### src/rtl/reg_cmd_ctrl_if.sv
`default_nettype none
// ============================================================================
//  Module   : reg_cmd_ctrl_if
//  Purpose  : Bundle of the byte-stream, register-file and transmitter
//             signals around reg_cmd_ctrl.
//  Modports : slave  - seen by reg_cmd_ctrl (RX/RdData/TX_BUSY in,
//                      strobes, address, data and error out)
//             master - seen by the surrounding logic (mirror image)
//  Revision : 1.0 - initial release
// ============================================================================
interface reg_cmd_ctrl_if #(
   parameter int DATA_WIDTH = 8,
   parameter int ADDR       = 4
);
   logic [DATA_WIDTH-1:0] RX_P_DATA;
   logic                  RX_D_VLD;
   logic [DATA_WIDTH-1:0] RdData;
   logic                  RdData_valid;
   logic                  TX_BUSY;
   logic                  WrEn;
   logic                  RdEn;
   logic [ADDR-1:0]       Address;
   logic [DATA_WIDTH-1:0] WrData;
   logic [DATA_WIDTH-1:0] TX_P_DATA;
   logic                  TX_D_VLD;
   logic                  CMD_ERR;

   modport slave (
      input  RX_P_DATA, RX_D_VLD, RdData, RdData_valid, TX_BUSY,
      output WrEn, RdEn, Address, WrData, TX_P_DATA, TX_D_VLD, CMD_ERR
   );

   modport master (
      output RX_P_DATA, RX_D_VLD, RdData, RdData_valid, TX_BUSY,
      input  WrEn, RdEn, Address, WrData, TX_P_DATA, TX_D_VLD, CMD_ERR
   );
endinterface
`default_nettype wire

### src/rtl/reg_cmd_ctrl.sv
`default_nettype none
// ============================================================================
//  Module   : reg_cmd_ctrl
//  Purpose  : Decodes a received byte stream into register-file writes
//             (0xAA, addr, data) and reads (0xBB, addr); read data is
//             forwarded to the transmitter. Malformed or unexpected bytes
//             and read timeouts raise a one-cycle CMD_ERR pulse.
//  Ports    : CLK  - system clock
//             RST  - synchronous active-high reset
//             bus  - reg_cmd_ctrl_if.slave (RX byte in, register file
//                    strobes/address/data out, read data in, TX byte out)
//  Revision : 1.0 - initial release
// ============================================================================
module reg_cmd_ctrl #(
   parameter int DATA_WIDTH = 8,
   parameter int ADDR       = 4,
   parameter int RD_TIMEOUT = 4
) (
   input  wire             CLK,
   input  wire             RST,
   reg_cmd_ctrl_if.slave   bus
);

   localparam logic [DATA_WIDTH-1:0] c_cmd_wr = DATA_WIDTH'('hAA);
   localparam logic [DATA_WIDTH-1:0] c_cmd_rd = DATA_WIDTH'('hBB);
   localparam int                    c_to_w   = (RD_TIMEOUT > 1) ? $clog2(RD_TIMEOUT) : 1;
   localparam logic [c_to_w-1:0]     c_to_last = c_to_w'(RD_TIMEOUT - 1);

   typedef enum logic [2:0] {
      IDLE    = 3'd0,
      WR_ADDR = 3'd1,
      WR_DATA = 3'd2,
      RD_ADDR = 3'd3,
      RD_WAIT = 3'd4,
      TX_SEND = 3'd5
   } state_t;

   state_t                r_state, w_next_state;
   logic                  r_wr_en, w_wr_en;
   logic                  r_rd_en, w_rd_en;
   logic                  r_cmd_err, w_cmd_err;
   logic [ADDR-1:0]       r_address, w_address;
   logic [DATA_WIDTH-1:0] r_wr_data, w_wr_data;
   logic [DATA_WIDTH-1:0] r_tx_data, w_tx_data;
   logic [c_to_w-1:0]     r_to_cnt, w_to_cnt;
   logic                  w_addr_ok;

   // An address byte is legal only if every bit above the register-file
   // address range is clear.
   assign w_addr_ok = ((bus.RX_P_DATA >> ADDR) == '0);

   always_ff @(posedge CLK) begin
      if (RST) begin
         r_state   <= IDLE;
         r_wr_en   <= 1'b0;
         r_rd_en   <= 1'b0;
         r_cmd_err <= 1'b0;
         r_address <= '0;
         r_wr_data <= '0;
         r_tx_data <= '0;
         r_to_cnt  <= '0;
      end else begin
         r_state   <= w_next_state;
         r_wr_en   <= w_wr_en;
         r_rd_en   <= w_rd_en;
         r_cmd_err <= w_cmd_err;
         r_address <= w_address;
         r_wr_data <= w_wr_data;
         r_tx_data <= w_tx_data;
         r_to_cnt  <= w_to_cnt;
      end
   end

   always_comb begin
      w_next_state = r_state;
      w_wr_en      = 1'b0;
      w_rd_en      = 1'b0;
      w_cmd_err    = 1'b0;
      w_address    = r_address;
      w_wr_data    = r_wr_data;
      w_tx_data    = r_tx_data;
      w_to_cnt     = r_to_cnt;

      case (r_state)
         IDLE: begin
            if (bus.RX_D_VLD) begin
               if (bus.RX_P_DATA == c_cmd_wr)      w_next_state = WR_ADDR;
               else if (bus.RX_P_DATA == c_cmd_rd) w_next_state = RD_ADDR;
               else                                w_cmd_err    = 1'b1;
            end
         end
         WR_ADDR: begin
            if (bus.RX_D_VLD) begin
               if (w_addr_ok) begin
                  w_address    = bus.RX_P_DATA[ADDR-1:0];
                  w_next_state = WR_DATA;
               end else begin
                  w_cmd_err    = 1'b1;
                  w_next_state = IDLE;
               end
            end
         end
         WR_DATA: begin
            if (bus.RX_D_VLD) begin
               w_wr_data    = bus.RX_P_DATA;
               w_wr_en      = 1'b1;
               w_next_state = IDLE;
            end
         end
         RD_ADDR: begin
            if (bus.RX_D_VLD) begin
               if (w_addr_ok) begin
                  w_address    = bus.RX_P_DATA[ADDR-1:0];
                  w_rd_en      = 1'b1;
                  w_to_cnt     = '0;
                  w_next_state = RD_WAIT;
               end else begin
                  w_cmd_err    = 1'b1;
                  w_next_state = IDLE;
               end
            end
         end
         RD_WAIT: begin
            // A stray byte is dropped and flagged, but the wait carries on.
            if (bus.RX_D_VLD) w_cmd_err = 1'b1;
            if (bus.RdData_valid) begin
               w_tx_data    = bus.RdData;
               w_next_state = TX_SEND;
            end else if (r_to_cnt == c_to_last) begin
               w_cmd_err    = 1'b1;
               w_next_state = IDLE;
            end else begin
               w_to_cnt     = r_to_cnt + 1'b1;
            end
         end
         TX_SEND: begin
            if (bus.RX_D_VLD) w_cmd_err = 1'b1;
            if (!bus.TX_BUSY) w_next_state = IDLE;
         end
         default: w_next_state = IDLE;
      endcase
   end

   assign bus.WrEn      = r_wr_en;
   assign bus.RdEn      = r_rd_en;
   assign bus.Address   = r_address;
   assign bus.WrData    = r_wr_data;
   assign bus.CMD_ERR   = r_cmd_err;
   assign bus.TX_P_DATA = r_tx_data;
   // Hand-off happens in the first TX_SEND cycle the transmitter is free.
   assign bus.TX_D_VLD  = (r_state == TX_SEND) && !bus.TX_BUSY;

endmodule
`default_nettype wire

### src/flat_wrapper.sv
// flat-port wrapper written by rule: the top's interface ports become plain ports
module reg_cmd_ctrl_flat 
#(
   parameter int DATA_WIDTH = 8,
   parameter int ADDR       = 4,
   parameter int RD_TIMEOUT = 4
)
  (CLK, RST, bus_RX_P_DATA, bus_RX_D_VLD, bus_RdData, bus_RdData_valid, bus_TX_BUSY, bus_WrEn, bus_RdEn, bus_Address, bus_WrData, bus_TX_P_DATA, bus_TX_D_VLD, bus_CMD_ERR);
  reg_cmd_ctrl_if #(.DATA_WIDTH(DATA_WIDTH), .ADDR(ADDR)) bus_i ();
  input  wire CLK;
  input  wire RST;
  input wire logic [$bits(bus_i.RX_P_DATA)-1:0] bus_RX_P_DATA;
  input wire logic [$bits(bus_i.RX_D_VLD)-1:0] bus_RX_D_VLD;
  input wire logic [$bits(bus_i.RdData)-1:0] bus_RdData;
  input wire logic [$bits(bus_i.RdData_valid)-1:0] bus_RdData_valid;
  input wire logic [$bits(bus_i.TX_BUSY)-1:0] bus_TX_BUSY;
  output wire logic [$bits(bus_i.WrEn)-1:0] bus_WrEn;
  output wire logic [$bits(bus_i.RdEn)-1:0] bus_RdEn;
  output wire logic [$bits(bus_i.Address)-1:0] bus_Address;
  output wire logic [$bits(bus_i.WrData)-1:0] bus_WrData;
  output wire logic [$bits(bus_i.TX_P_DATA)-1:0] bus_TX_P_DATA;
  output wire logic [$bits(bus_i.TX_D_VLD)-1:0] bus_TX_D_VLD;
  output wire logic [$bits(bus_i.CMD_ERR)-1:0] bus_CMD_ERR;
  assign bus_i.RX_P_DATA = bus_RX_P_DATA;
  assign bus_i.RX_D_VLD = bus_RX_D_VLD;
  assign bus_i.RdData = bus_RdData;
  assign bus_i.RdData_valid = bus_RdData_valid;
  assign bus_i.TX_BUSY = bus_TX_BUSY;
  assign bus_WrEn = bus_i.WrEn;
  assign bus_RdEn = bus_i.RdEn;
  assign bus_Address = bus_i.Address;
  assign bus_WrData = bus_i.WrData;
  assign bus_TX_P_DATA = bus_i.TX_P_DATA;
  assign bus_TX_D_VLD = bus_i.TX_D_VLD;
  assign bus_CMD_ERR = bus_i.CMD_ERR;
  reg_cmd_ctrl #(.DATA_WIDTH(DATA_WIDTH), .ADDR(ADDR), .RD_TIMEOUT(RD_TIMEOUT)) u_core (.CLK(CLK), .RST(RST), .bus(bus_i));
endmodule
### config.mk
export PLATFORM = ihp-sg13g2
export DESIGN_NAME = reg_cmd_ctrl_flat
export DESIGN_NICKNAME = d
export VERILOG_FILES = /design/src/rtl/reg_cmd_ctrl_if.sv /design/src/rtl/reg_cmd_ctrl.sv /design/src/flat_wrapper.sv
export SDC_FILE = /design/constraint.sdc
export NUM_CORES = 1
export LEC_CHECK = 0
export BUFFER_PORTS_ARGS = -buffer_cell sg13g2_buf_1
export CAP_MARGIN = 20
export CORE_MARGIN = 20
export CORE_UTILIZATION = 40
export CTS_CLUSTER_DIAMETER = 150
export DETAILED_ROUTE_END_ITERATION = 8
export PLACE_DENSITY = 0.73
export SYNTH_ARGS = -nofsm -noshare
export SYNTH_HDL_FRONTEND = slang
export SYNTH_SLANG_ARGS = --single-unit
### constraint.sdc
create_clock -name CLK -period 1.36 [get_ports CLK]
set_clock_uncertainty 0.1 [all_clocks]
set_input_delay 0.272 -clock CLK [delete_from_list [all_inputs] [get_ports CLK]]
set_output_delay 0.272 -clock CLK [all_outputs]
set_load 0.05 [all_outputs]
==> summary.md, run 1 <==
| Metric | Value |
|---|---|
| Metal3 WL post-DR | 1.984 mm |
| Dpl hpwl | about 4.0 mm |
| Maxcap violations | 0 |
| Placer congestion estimate | 0.4958 |
| Antenna violations before repair | 0 |
| Crit path DAT | 0.90 ns |
| Max-fanout violation count | 0 |
| Post-CTS Setup Bufs | 0 |
| Sequential area share after synthesis | 52.87% |
| Most frequent cells in the layout | buf_1 (56), nand2_1 (41), dfrbpq_1 (28), tiehi (28), a21oi_1 (26) |
| Slew headroom | 89.69% |
| Core area | 6060 sq um |
| Crit path time final | around 1.3 ns |
| CTS H-tree lvls | 2 |
| Status | completed |
| P_sw | 206.7 uW |
| Sequential Power Share | 75.5% |
| Syn-to-layout area delta | 22.31% |
| Routed vias | 1236 |
| Synth area leader | dfrbpq_1 |
| I/O pin count | 45 |
| Clock power share | 20.4% |
| Root buf cell | buf_4 |
| Starting Density | between 40% and 50% |
| CTS tree | built |
| Hold crit path type | in -> reg |
| Post-Synthesis Cells | between 150 and 200 |
| CP Class | reg -> out |
| Critical path peak fanout | 7 |
| First-pass GRT wire length | approximately 7.7 mm |
| Final Hold Viols | 0 |
| Fill count | 359 |
| Die area | around 15000 sq um |
| Synth cell types | 29 |
| # rows | 20 |
| Worst VDD drop | 0.002818 V |
| GRT overflow | 0 |
| Total CTS buffers | 5 |
| Average size of a mapped cell | 16.42 sq um |
| Leakage power total | approximately 0.19 uW |
| Most common cell after layout, fill and taps aside | buf_1 |
| Area after DPL | 3099 sq um |
| Die height | roughly 120 um |
| CP Launch Type | flop |
| Layout net count | 263 |
| WL Metal2 | 2.873 mm |
| WL Metal4 | about 57 um |
| #FFs+latches synth | 28 |
| Yosys top cell area share | 52.87% |
| Pwr Total | 1475 uW |
| Layout cell share with drive strength beyond 1 | 5.833% |
| Sw Ratio | between 10% and 20% |
| Antenna fix cells | 0 |
| Buffers on Ports | 44 |
| Vias in the first global route | 1290 |
| Clock Pin Slew Worst Setup and Hold Paths | 0.05 ns |
| Comb pwr share | 4.1% |
| Synth area leaders | dfrbpq_1 (53%), nand2_1 (11%), a21oi_1 (9.1%), nand2b_1 (3.5%), nor3_2 (1.9%) |
| Mapped Area | 2595 sq um |
| Wirelength per Cell | 20.48 um |
| Int Power | 1268 uW |
| Total Routing Usage GR | approximately 5% |
| RSZ-0062 raised after global routing | no |
| PD cells | 464.9 nW/um^2 |
| Synth Warn # | 1 |
| First-pass DRT Iterations | 4 |
| DRC | 0 |
| DR vias/cell | 5.150 |
| Clock buffer depth | 2 |
| Worst-margin pin slew | 0.2585 ns |
| Setup TNS | 0 ns |
| Tap Count | 0 |
| Crit end category | primary output |
| Die X | ~120 um |
| Worst-skew pair later-pin latency | 0.19 ns |
| Req. time, crit path | roughly 0.99 ns |
| Pin count of the biggest net entering global routing | 9 |
| First DRT Iteration DRCs | 55 |
| Final slew viol count | 0 |
| DRT Wirelength | 4.916 mm |
| Setup violations, final | 0 |
| Num Clock Sinks | 28 |
| Post-route design area | around 3200 sq um |
| Post-route antenna net violation count | 0 |
| Max Fclk | between 0.7 and 0.8 GHz |
| Crit share post-route | 93.52% |
==> synthesized netlist by cell type (all sizes together) <==
cell     n
a21o     1
a21oi   26
a221oi   2
and2     1
and3     2
buf      7
dfrbpq  28
inv      3
mux2     1
nand2   42
nand2b  11
nand3    4
nand4    4
nor2     5
nor2b    4
nor3     7
nor4     2
o21ai    3
or2      2
or4      1
tiehi    1
xnor2    1
==> final cells by class <==
class                           instances  area, sq um  share of cell area [%]
Inverter                                3        16.33                  0.5146
Clock buffer                            5        72.58                   2.287
Timing Repair Buffer                   57        415.5                   13.09
Multi-Input combinational cell        119         1094                   34.48
Sequential cell                        28         1372                   43.22
Tie cell                               28        203.2                   6.404
==> power groups by stage <==
stage,combinational (uW),sequential (uW),clock [uW]
finish,60.9,1110,301
global route,68.6,1110,346
CTS,59.8,1110,319
detailed placement,59.6,1130,0
global placement,60.1,1130,0
floorplan,28.6,1130,0
==> sequential cells by signal, summed over array words and instances (netlist names) <==
name and cells:
u_core.r_to_cnt 2, u_core.bus.RdEn 1, u_core.bus.CMD_ERR 1, u_core.bus.WrEn 1, u_core.bus.WrData 8, u_core.bus.Address 4, u_core.bus.TX_P_DATA 8, u_core.r_state 3
==> worst max-delay path, cell delays in order, from the launching register on <==
cell	delay, ns
dfrbpq_1	0.24
nand2b_2	0.19
nor3_1	0.10
buf_2	0.17
==> metrics by stage <==
stage	setup slack, ns	hold WS (ns)	cells	utilization (%)
floorplan	0.1217	0.2097	185	-
global placement	0.06166	0.1841	235	51.14
detailed placement	0.05622	0.1908	235	51.14
CTS	0.0005054	0.1290	240	52.34
global route	0.01793	0.1350	240	52.37
finish	0.08814	0.1385	240	52.37
==> routing by layer <==
metal   track usage (%)  vias to the layer above  share of wire (%)
Metal5                0                        -                  0
Metal4                0                        0                1.2
Metal2            13.00                      521                 58
Metal3            7.433                       19                 40
Metal1                -                      696                  -
==> logic make-up after synthesis <==
logic type / share of synthesized area [%]
multiplexers: 0.7692
AO/OA/AOI/OAI: 11.75
flip-flops: 52.87
XOR/XNOR: 0.5594
other: 0.2797
AND/OR/NAND/NOR: 29.09
buffers and inverters: 4.685
==> what timing repair did <==
action                                  4_1_cts  5_1_grt
gates resized for setup                       0        1
endpoints found under the setup margin        0        1
hold buffers                                  0        0
==> final timing paths <==
path / startpoint / endpoint / slack, ns / cells past startpoint
hold / removal: bus_RdData[5] / u_core.bus.TX_P_DATA[5] / 0.14 / 3
hold reg to reg: u_core.bus.WrData[0] / u_core.bus.WrData[0] / 0.20 / 2
setup / recovery: u_core.r_state[1] / bus_TX_D_VLD / 0.09 / 3
setup reg to reg: u_core.r_state[1] / u_core.r_state[2] / 0.16 / 5
(Power assumes the default switching activity.)
==> run 2, diff against run 1 <==
--- a/config.mk
+++ b/config.mk
@@ -11,6 +11,7 @@
 export CORE_UTILIZATION = 40
 export CTS_CLUSTER_DIAMETER = 150
 export DETAILED_ROUTE_END_ITERATION = 8
+export MAX_ROUTING_LAYER = Metal4
 export PLACE_DENSITY = 0.73
 export SYNTH_ARGS = -nofsm -noshare
 export SYNTH_HDL_FRONTEND = slang
==> run 2 against run 1 <==
Wire length hardly changed. Combinational power decreased by 0.7%. Highest routed layer unchanged. Critical path type unchanged. Total power barely moved. Largest cell class unchanged. Utilization unchanged. Sequential power about the same.
==> summary.md, run 2 (synthesized netlist as in run 1, its figures left out) <==
| Metric | Value |
|---|---|
| DRC | 0 (unchanged) |
| Leakage power total | 0.1885 uW (unchanged) |
| # rows | 20 (unchanged) |
| Pre-CTS setup slack | 0.05622 ns (unchanged) |
| Most frequent cells in the layout | buf_1 (56), nand2_1 (41), dfrbpq_1 (28), tiehi (28), a21oi_1 (26) |
| PD cells | 465.3 nW/um^2 (about the same) |
| DR vias/cell | 5.079 (-1.4%) |
| CTS H-tree lvls | 2 (unchanged) |
| Final slew viol count | 0 (unchanged) |
| Routed vias | 1219 (-1.4%) |
| Max Fclk | 0.7862 GHz (about the same) |
| Die area | 14530 sq um (unchanged) |
| Post-route design area | 3173 sq um (unchanged) |
| Area after DPL | 3099 sq um (unchanged) |
| Fill count | 359 (unchanged) |
| Tap Count | 0 (unchanged) |
| Req. time, crit path | 0.99 ns (about the same) |
| Placer congestion estimate | 0.6146 (+24%) |
| Clock buffer depth | 2 (unchanged) |
| Total Routing Usage GR | 6.864% (+1.9 points) |
| First-pass GRT wire length | 7.732 mm (-0.19%) |
| Critical path peak fanout | 7 (unchanged) |
| Setup TNS | 0 ns (unchanged) |
| Maxcap violations | 0 (unchanged) |
| Layout net count | 263 (unchanged) |
| Dpl hpwl | 4.013 mm (unchanged) |
| Final worst slack | 0.08799 ns (-0.0001461 ns) |
| Hold crit path type | in -> reg |
| Post-Route Utilization | 52.37% (unchanged) |
| GRT overflow | 0 (unchanged) |
| Setup violations, final | 0 (unchanged) |
| First-pass DRT Iterations | 4 (unchanged) |
| CP Launch Type | flop |
| Worst-margin pin slew | 0.2585 ns (-0.00001836 ns) |
| Worst VDD drop | 0.002872 V (+1.9%) |
| Antenna fix cells | 0 (unchanged) |
| CP Class | reg -> out |
| Num Clock Sinks | 28 (unchanged) |
| DRT Wirelength | 4.920 mm (about the same) |
| Final hold slack | 0.1390 ns (+0.0005020 ns) |
| CTS tree | built |
| RSZ-0062 raised after global routing | no |
| Die height | 120.5 um (unchanged) |
| Post-route antenna net violation count | 0 (unchanged) |
| Crit end category | primary output |
| Die X | 120.5 um (unchanged) |
| Antenna violations before repair | 0 (unchanged) |
| Vias in the first global route | 1308 (+1.4%) |
| Root buf cell | buf_4 |
| Layout cell share with drive strength beyond 1 | 5.833% (unchanged) |
| Pin count of the biggest net entering global routing | 9 (unchanged) |
| Syn-to-layout area delta | 22.31% (unchanged) |
| Most common cell after layout, fill and taps aside | buf_1 |
| Slew headroom | 89.69% (about the same) |
| Buffers on Ports | 44 (unchanged) |
| Final Hold Viols | 0 (unchanged) |
| Starting Density | 42.81% (unchanged) |
| Max-fanout violation count | 0 (unchanged) |
| Status | completed |
| Core area | 6060 sq um (unchanged) |
| Worst-skew pair later-pin latency | 0.19 ns (about the same) |
| Crit share post-route | 93.53% (about the same) |
| First DRT Iteration DRCs | 70 (+27%) |
| Crit path DAT | 0.90 ns (about the same) |
| Total CTS buffers | 5 (unchanged) |
| Wirelength per Cell | 20.50 um (about the same) |
| Crit path time final | 1.272 ns (+0.0001461 ns) |
| I/O pin count | 45 (unchanged) |
| Clock Pin Slew Worst Setup and Hold Paths | 0.05 ns (about the same) |
==> run 2: worst max-delay path, cell delays in order (launching register included) <==
cell and delay (ns):
dfrbpq_1 0.24, nand2b_2 0.19, nor3_1 0.10, buf_2 0.17
==> run 2: report_power, final <==
part	total (uW)	switching [uW]	internal, uW
Combinational	60.5	40.7	19.9
Sequential	1110	0.969	1110
Clock	303	167	136
==> run 2: repair_timing <==
item / CTS / global route
hold buffers: 0 / 0
setup buffers: 0 / 0
setup endpoints to repair: 0 / 1
gates resized for setup: 0 / 1
==> run 2: final cells by class <==
cell class              count  area [sq um]  share of cell area (%)
flip-flops and latches     28          1372                   43.22
multi-input cells         119          1094                   34.48
repair buffers             57         415.5                   13.09
tie cells                  28         203.2                   6.404
clock buffers               5         72.58                   2.287
inverters                   3         16.33                  0.5146
==> run 2: path summary, 6_finish.rpt <==
path,startpoint,to,slack [ns],cells after the start
worst max-delay path,u_core.r_state[1],bus_TX_D_VLD,0.09,3
worst min-delay path,bus_RdData[5],u_core.bus.TX_P_DATA[5],0.14,3
worst max register to register,u_core.r_state[1],u_core.r_state[2],0.16,5
worst min register to register,u_core.bus.TX_P_DATA[6],u_core.bus.TX_P_DATA[6],0.20,2
==> run 2: per-stage QoR <==
step	total power [uW]	instances
finish	1477	240
global route	1524	240
CTS	1491	240
detailed placement	1189	235
global placement	1189	235
floorplan	1162	185
==> run 2: routing by layer <==
layer / wire length [um] / part of all wire, % / GRT usage [%]
Metal2: 2852 / 58 / 13.00
Metal5: 0 / 0 / -
Metal4: 82 / 1.7 / 0
Metal3: 1985 / 40 / 7.408
==> run 3, diff against run 2 <==
--- a/config.mk
+++ b/config.mk
@@ -5,14 +5,14 @@
 export SDC_FILE = /design/constraint.sdc
 export NUM_CORES = 1
 export LEC_CHECK = 0
-export BUFFER_PORTS_ARGS = -buffer_cell sg13g2_buf_1
 export CAP_MARGIN = 20
 export CORE_MARGIN = 20
 export CORE_UTILIZATION = 40
 export CTS_CLUSTER_DIAMETER = 150
 export DETAILED_ROUTE_END_ITERATION = 8
+export DONT_BUFFER_PORTS = 1
 export MAX_ROUTING_LAYER = Metal4
-export PLACE_DENSITY = 0.73
+export PLACE_DENSITY = 0.65
 export SYNTH_ARGS = -nofsm -noshare
 export SYNTH_HDL_FRONTEND = slang
 export SYNTH_SLANG_ARGS = --single-unit
==> run 3 against run 2 <==
Sequential share of layout area is 5.4 points higher. Sequential power about the same. Total power is 1.9% lower. Global-route usage decreased by 0.12 points. Largest power group unchanged. Largest cell class unchanged. Highest routed layer unchanged. Utilization decreased by 5.7 points.
==> summary.md, run 3 (synthesized netlist as in run 1, its figures left out) <==
| Metric | Value |
|---|---|
| Status | completed |
| Antenna violations before repair | 0 (unchanged) |
| WL Metal2 | 2.494 mm (-13%) |
| Hold crit path type | in -> reg |
| Crit end category | primary output |
| Core area | 6060 sq um (unchanged) |
| CP Launch Type | flop |
| R2r startpoint | u_core.r_state[0] |
| Leakage power total | 0.2066 uW (+9.6%) |
| Crit path DAT | 0.87 ns (-0.03 ns) |
| Setup TNS | 0 ns (unchanged) |
| Vias in the first global route | 1136 (-13%) |
| Total Routing Usage GR | 6.743% (-0.12 points) |
| Reg area | 1374 sq um (+0.13%) |
| Antenna fix cells | 0 (unchanged) |
| Max-fanout violation count | 0 (unchanged) |
| Maxcap violations | 0 (unchanged) |
| Int Power | 1257 uW (-0.87%) |
| First-pass DRT Iterations | 4 (unchanged) |
| Endpoint, Worst Hold | u_core.bus.WrData[7] |
| # rows | 20 (unchanged) |
| Max Fclk | 0.8075 GHz (+2.7%) |
| Sequential Power Share | 77.2% (+1.8 points) |
| Placer congestion estimate | 0.6750 (+9.8%) |
| Comb pwr share | 1.8% (-2.3 points) |
| Final hold slack | 0.02387 ns (-0.1152 ns) |
| Dpl hpwl | 3.898 mm (-2.9%) |
| DR vias/cell | 5.880 (+16%) |
| Fill count | 379 (+5.6%) |
| Total CTS buffers | 5 (unchanged) |
| Starting Density | 42.81% (unchanged) |
| Buffers on Ports | 0 (-100%) |
| CP Class | reg -> out |
| Clock power share | 21.0% (+0.5 points) |
| PD cells | 512.6 nW/um^2 (+10%) |
| Final Hold Viols | 0 (unchanged) |
| Layout cell share with drive strength beyond 1 | 7.853% (+2.0 points) |
| Most common cell after layout, fill and taps aside | nand2_1 |
| First-pass GRT wire length | 7.538 mm (-2.5%) |
| Clock buffer depth | 2 (unchanged) |
| Crit path time final | 1.238 ns (-0.03354 ns) |
| DRT Wirelength | 4.875 mm (-0.91%) |
| Slew headroom | 90.07% (+0.38 points) |
| Worst VDD drop | 0.005126 V (+79%) |
| R2r endpoint | u_core.r_state[1] |
| Crit share post-route | 91.06% (-2.5 points) |
| Post-Route Utilization | 46.62% (-5.7 points) |
| Num Clock Sinks | 28 (unchanged) |
| Worst path slowest cell | dfrbpq_1 |
| Metal3 WL post-DR | 2.271 mm (+14%) |
| Worst r2r path cells | 5 (unchanged) |
| Worst path cell trace | inv_1, nor3_1, buf_4 |
| I/O pin count | 45 (unchanged) |
| Post-route antenna net violation count | 0 (unchanged) |
| Most frequent cells in the layout | nand2_1 (41), tiehi (28), dfrbpq_1 (27) |
| CTS H-tree lvls | 2 (unchanged) |
| HP Start | RST |
| Worst Hold Depth | 1 (-2) |
| Wirelength per Cell | 25.52 um (+25%) |
| Final slew viol count | 0 (unchanged) |
| Pin count of the biggest net entering global routing | 29 (+20) |
| GRT overflow | 0 (unchanged) |
| Worst-skew pair later-pin latency | 0.20 ns (about the same) |
| Die area | 14530 sq um (unchanged) |
| Die X | 120.5 um (unchanged) |
| Die height | 120.5 um (unchanged) |
| Worst-margin pin slew | 0.2489 ns (-0.009617 ns) |
| WL Metal4 | 110 um (+34%) |
| Req. time, crit path | 0.99 ns (about the same) |
| Root buf cell | buf_4 |
| Routed vias | 1123 (-7.9%) |
| Multi-input logic area | 1094 sq um (unchanged) |
| Critical path peak fanout | 7 (unchanged) |
| Tap Count | 0 (unchanged) |
| Setup violations, final | 0 (unchanged) |
| Layout net count | 214 (-19%) |
| DRC | 0 (unchanged) |
| Post-route design area | 2825 sq um (-11%) |
| Clock Pin Slew Worst Setup and Hold Paths | 0.05 ns (about the same) |
| P_sw | 190.5 uW (-8.5%) |
| Sw Ratio | 13.16% (-0.94 points) |
| First DRT Iteration DRCs | 65 (-7.1%) |
| RSZ-0062 raised after global routing | no |
| Area after DPL | 2738 sq um (-12%) |
| CTS tree | built |
| Syn-to-layout area delta | 8.881% |
| R2r setup slk | 0.14 ns (-0.02 ns) |
| Max incr delay on CP | 0.26 ns (+0.02 ns) |
-- run 3: changes by cell type in the layout (fill, tap and decap cells not counted) --
| cell | change |
|---|---|
| buf_1 | -49 |
| buf_2 | -1 |
| buf_4 | +1 |
| dfrbpq_1 | -1 |
| dfrbpq_2 | +1 |
-- run 3: cell type report --
type | count | area share, %
clock buffers | 5 | 2.569
multi-input cells | 119 | 38.73
flip-flops and latches | 28 | 48.62
repair buffers | 8 | 2.312
inverters | 3 | 0.5780
tie cells | 28 | 7.193
-- run 3: critical path, delay by kind of cell (launching register included) --
kind	cells	cell delay [ns]
AND/OR/NAND/NOR	1	0.14
flip-flops	1	0.26
buffers and inverters	2	0.27
-- run 3: power groups by stage --
stage          clock [uW]  combinational, uW  sequential [uW]
2_1_floorplan           0               28.6             1130
3_3_place_gp            0               24.3             1130
3_5_place_dp            0               24.6             1130
4_1_cts               314               24.8             1120
5_1_grt               344               30.2             1120
6_report              304               26.5             1120
-- run 3: worst max-delay path by stage --
stage,endpoint,cells after the start,startpoint,slack (ns)
after detailed placement,u_core.r_to_cnt[1],5,bus_RX_P_DATA[6],0.14
after CTS,bus_TX_D_VLD,3,u_core.r_state[1],0.06
after global routing,bus_TX_D_VLD,3,u_core.r_state[0],0.009
after global placement,u_core.bus.CMD_ERR,5,bus_RX_P_DATA[7],0.18
final,bus_TX_D_VLD,3,u_core.r_state[0],0.12
after floorplan,bus_TX_D_VLD,3,u_core.r_state[0],0.12
-- run 3: what timing repair did --
item                       CTS  global route
setup endpoints to repair    0             1
hold buffers                 0             0
setup buffers                0             1
resized for setup            0             2
-- run 3: through the flow --
step / cells / power [uW] / setup slack (ns)
after floorplan: 185 / 1162 / 0.1217
after global placement: 185 / 1158 / 0.1793
after detailed placement: 185 / 1159 / 0.1441
after CTS: 190 / 1456 / 0.05778
after global routing: 191 / 1490 / 0.009406
final: 191 / 1448 / 0.1215
-- run 3: layer usage --
| layer | global-route usage [%] | up-vias | share of wire (%) |
|---|---|---|---|
| Metal1 | - | 595 | - |
| Metal2 | 12.24 | 500 | 51 |
| Metal3 | 7.659 | 28 | 47 |
| Metal4 | 0.03334 | 0 | 2.3 |
| Metal5 | - | - | 0 |
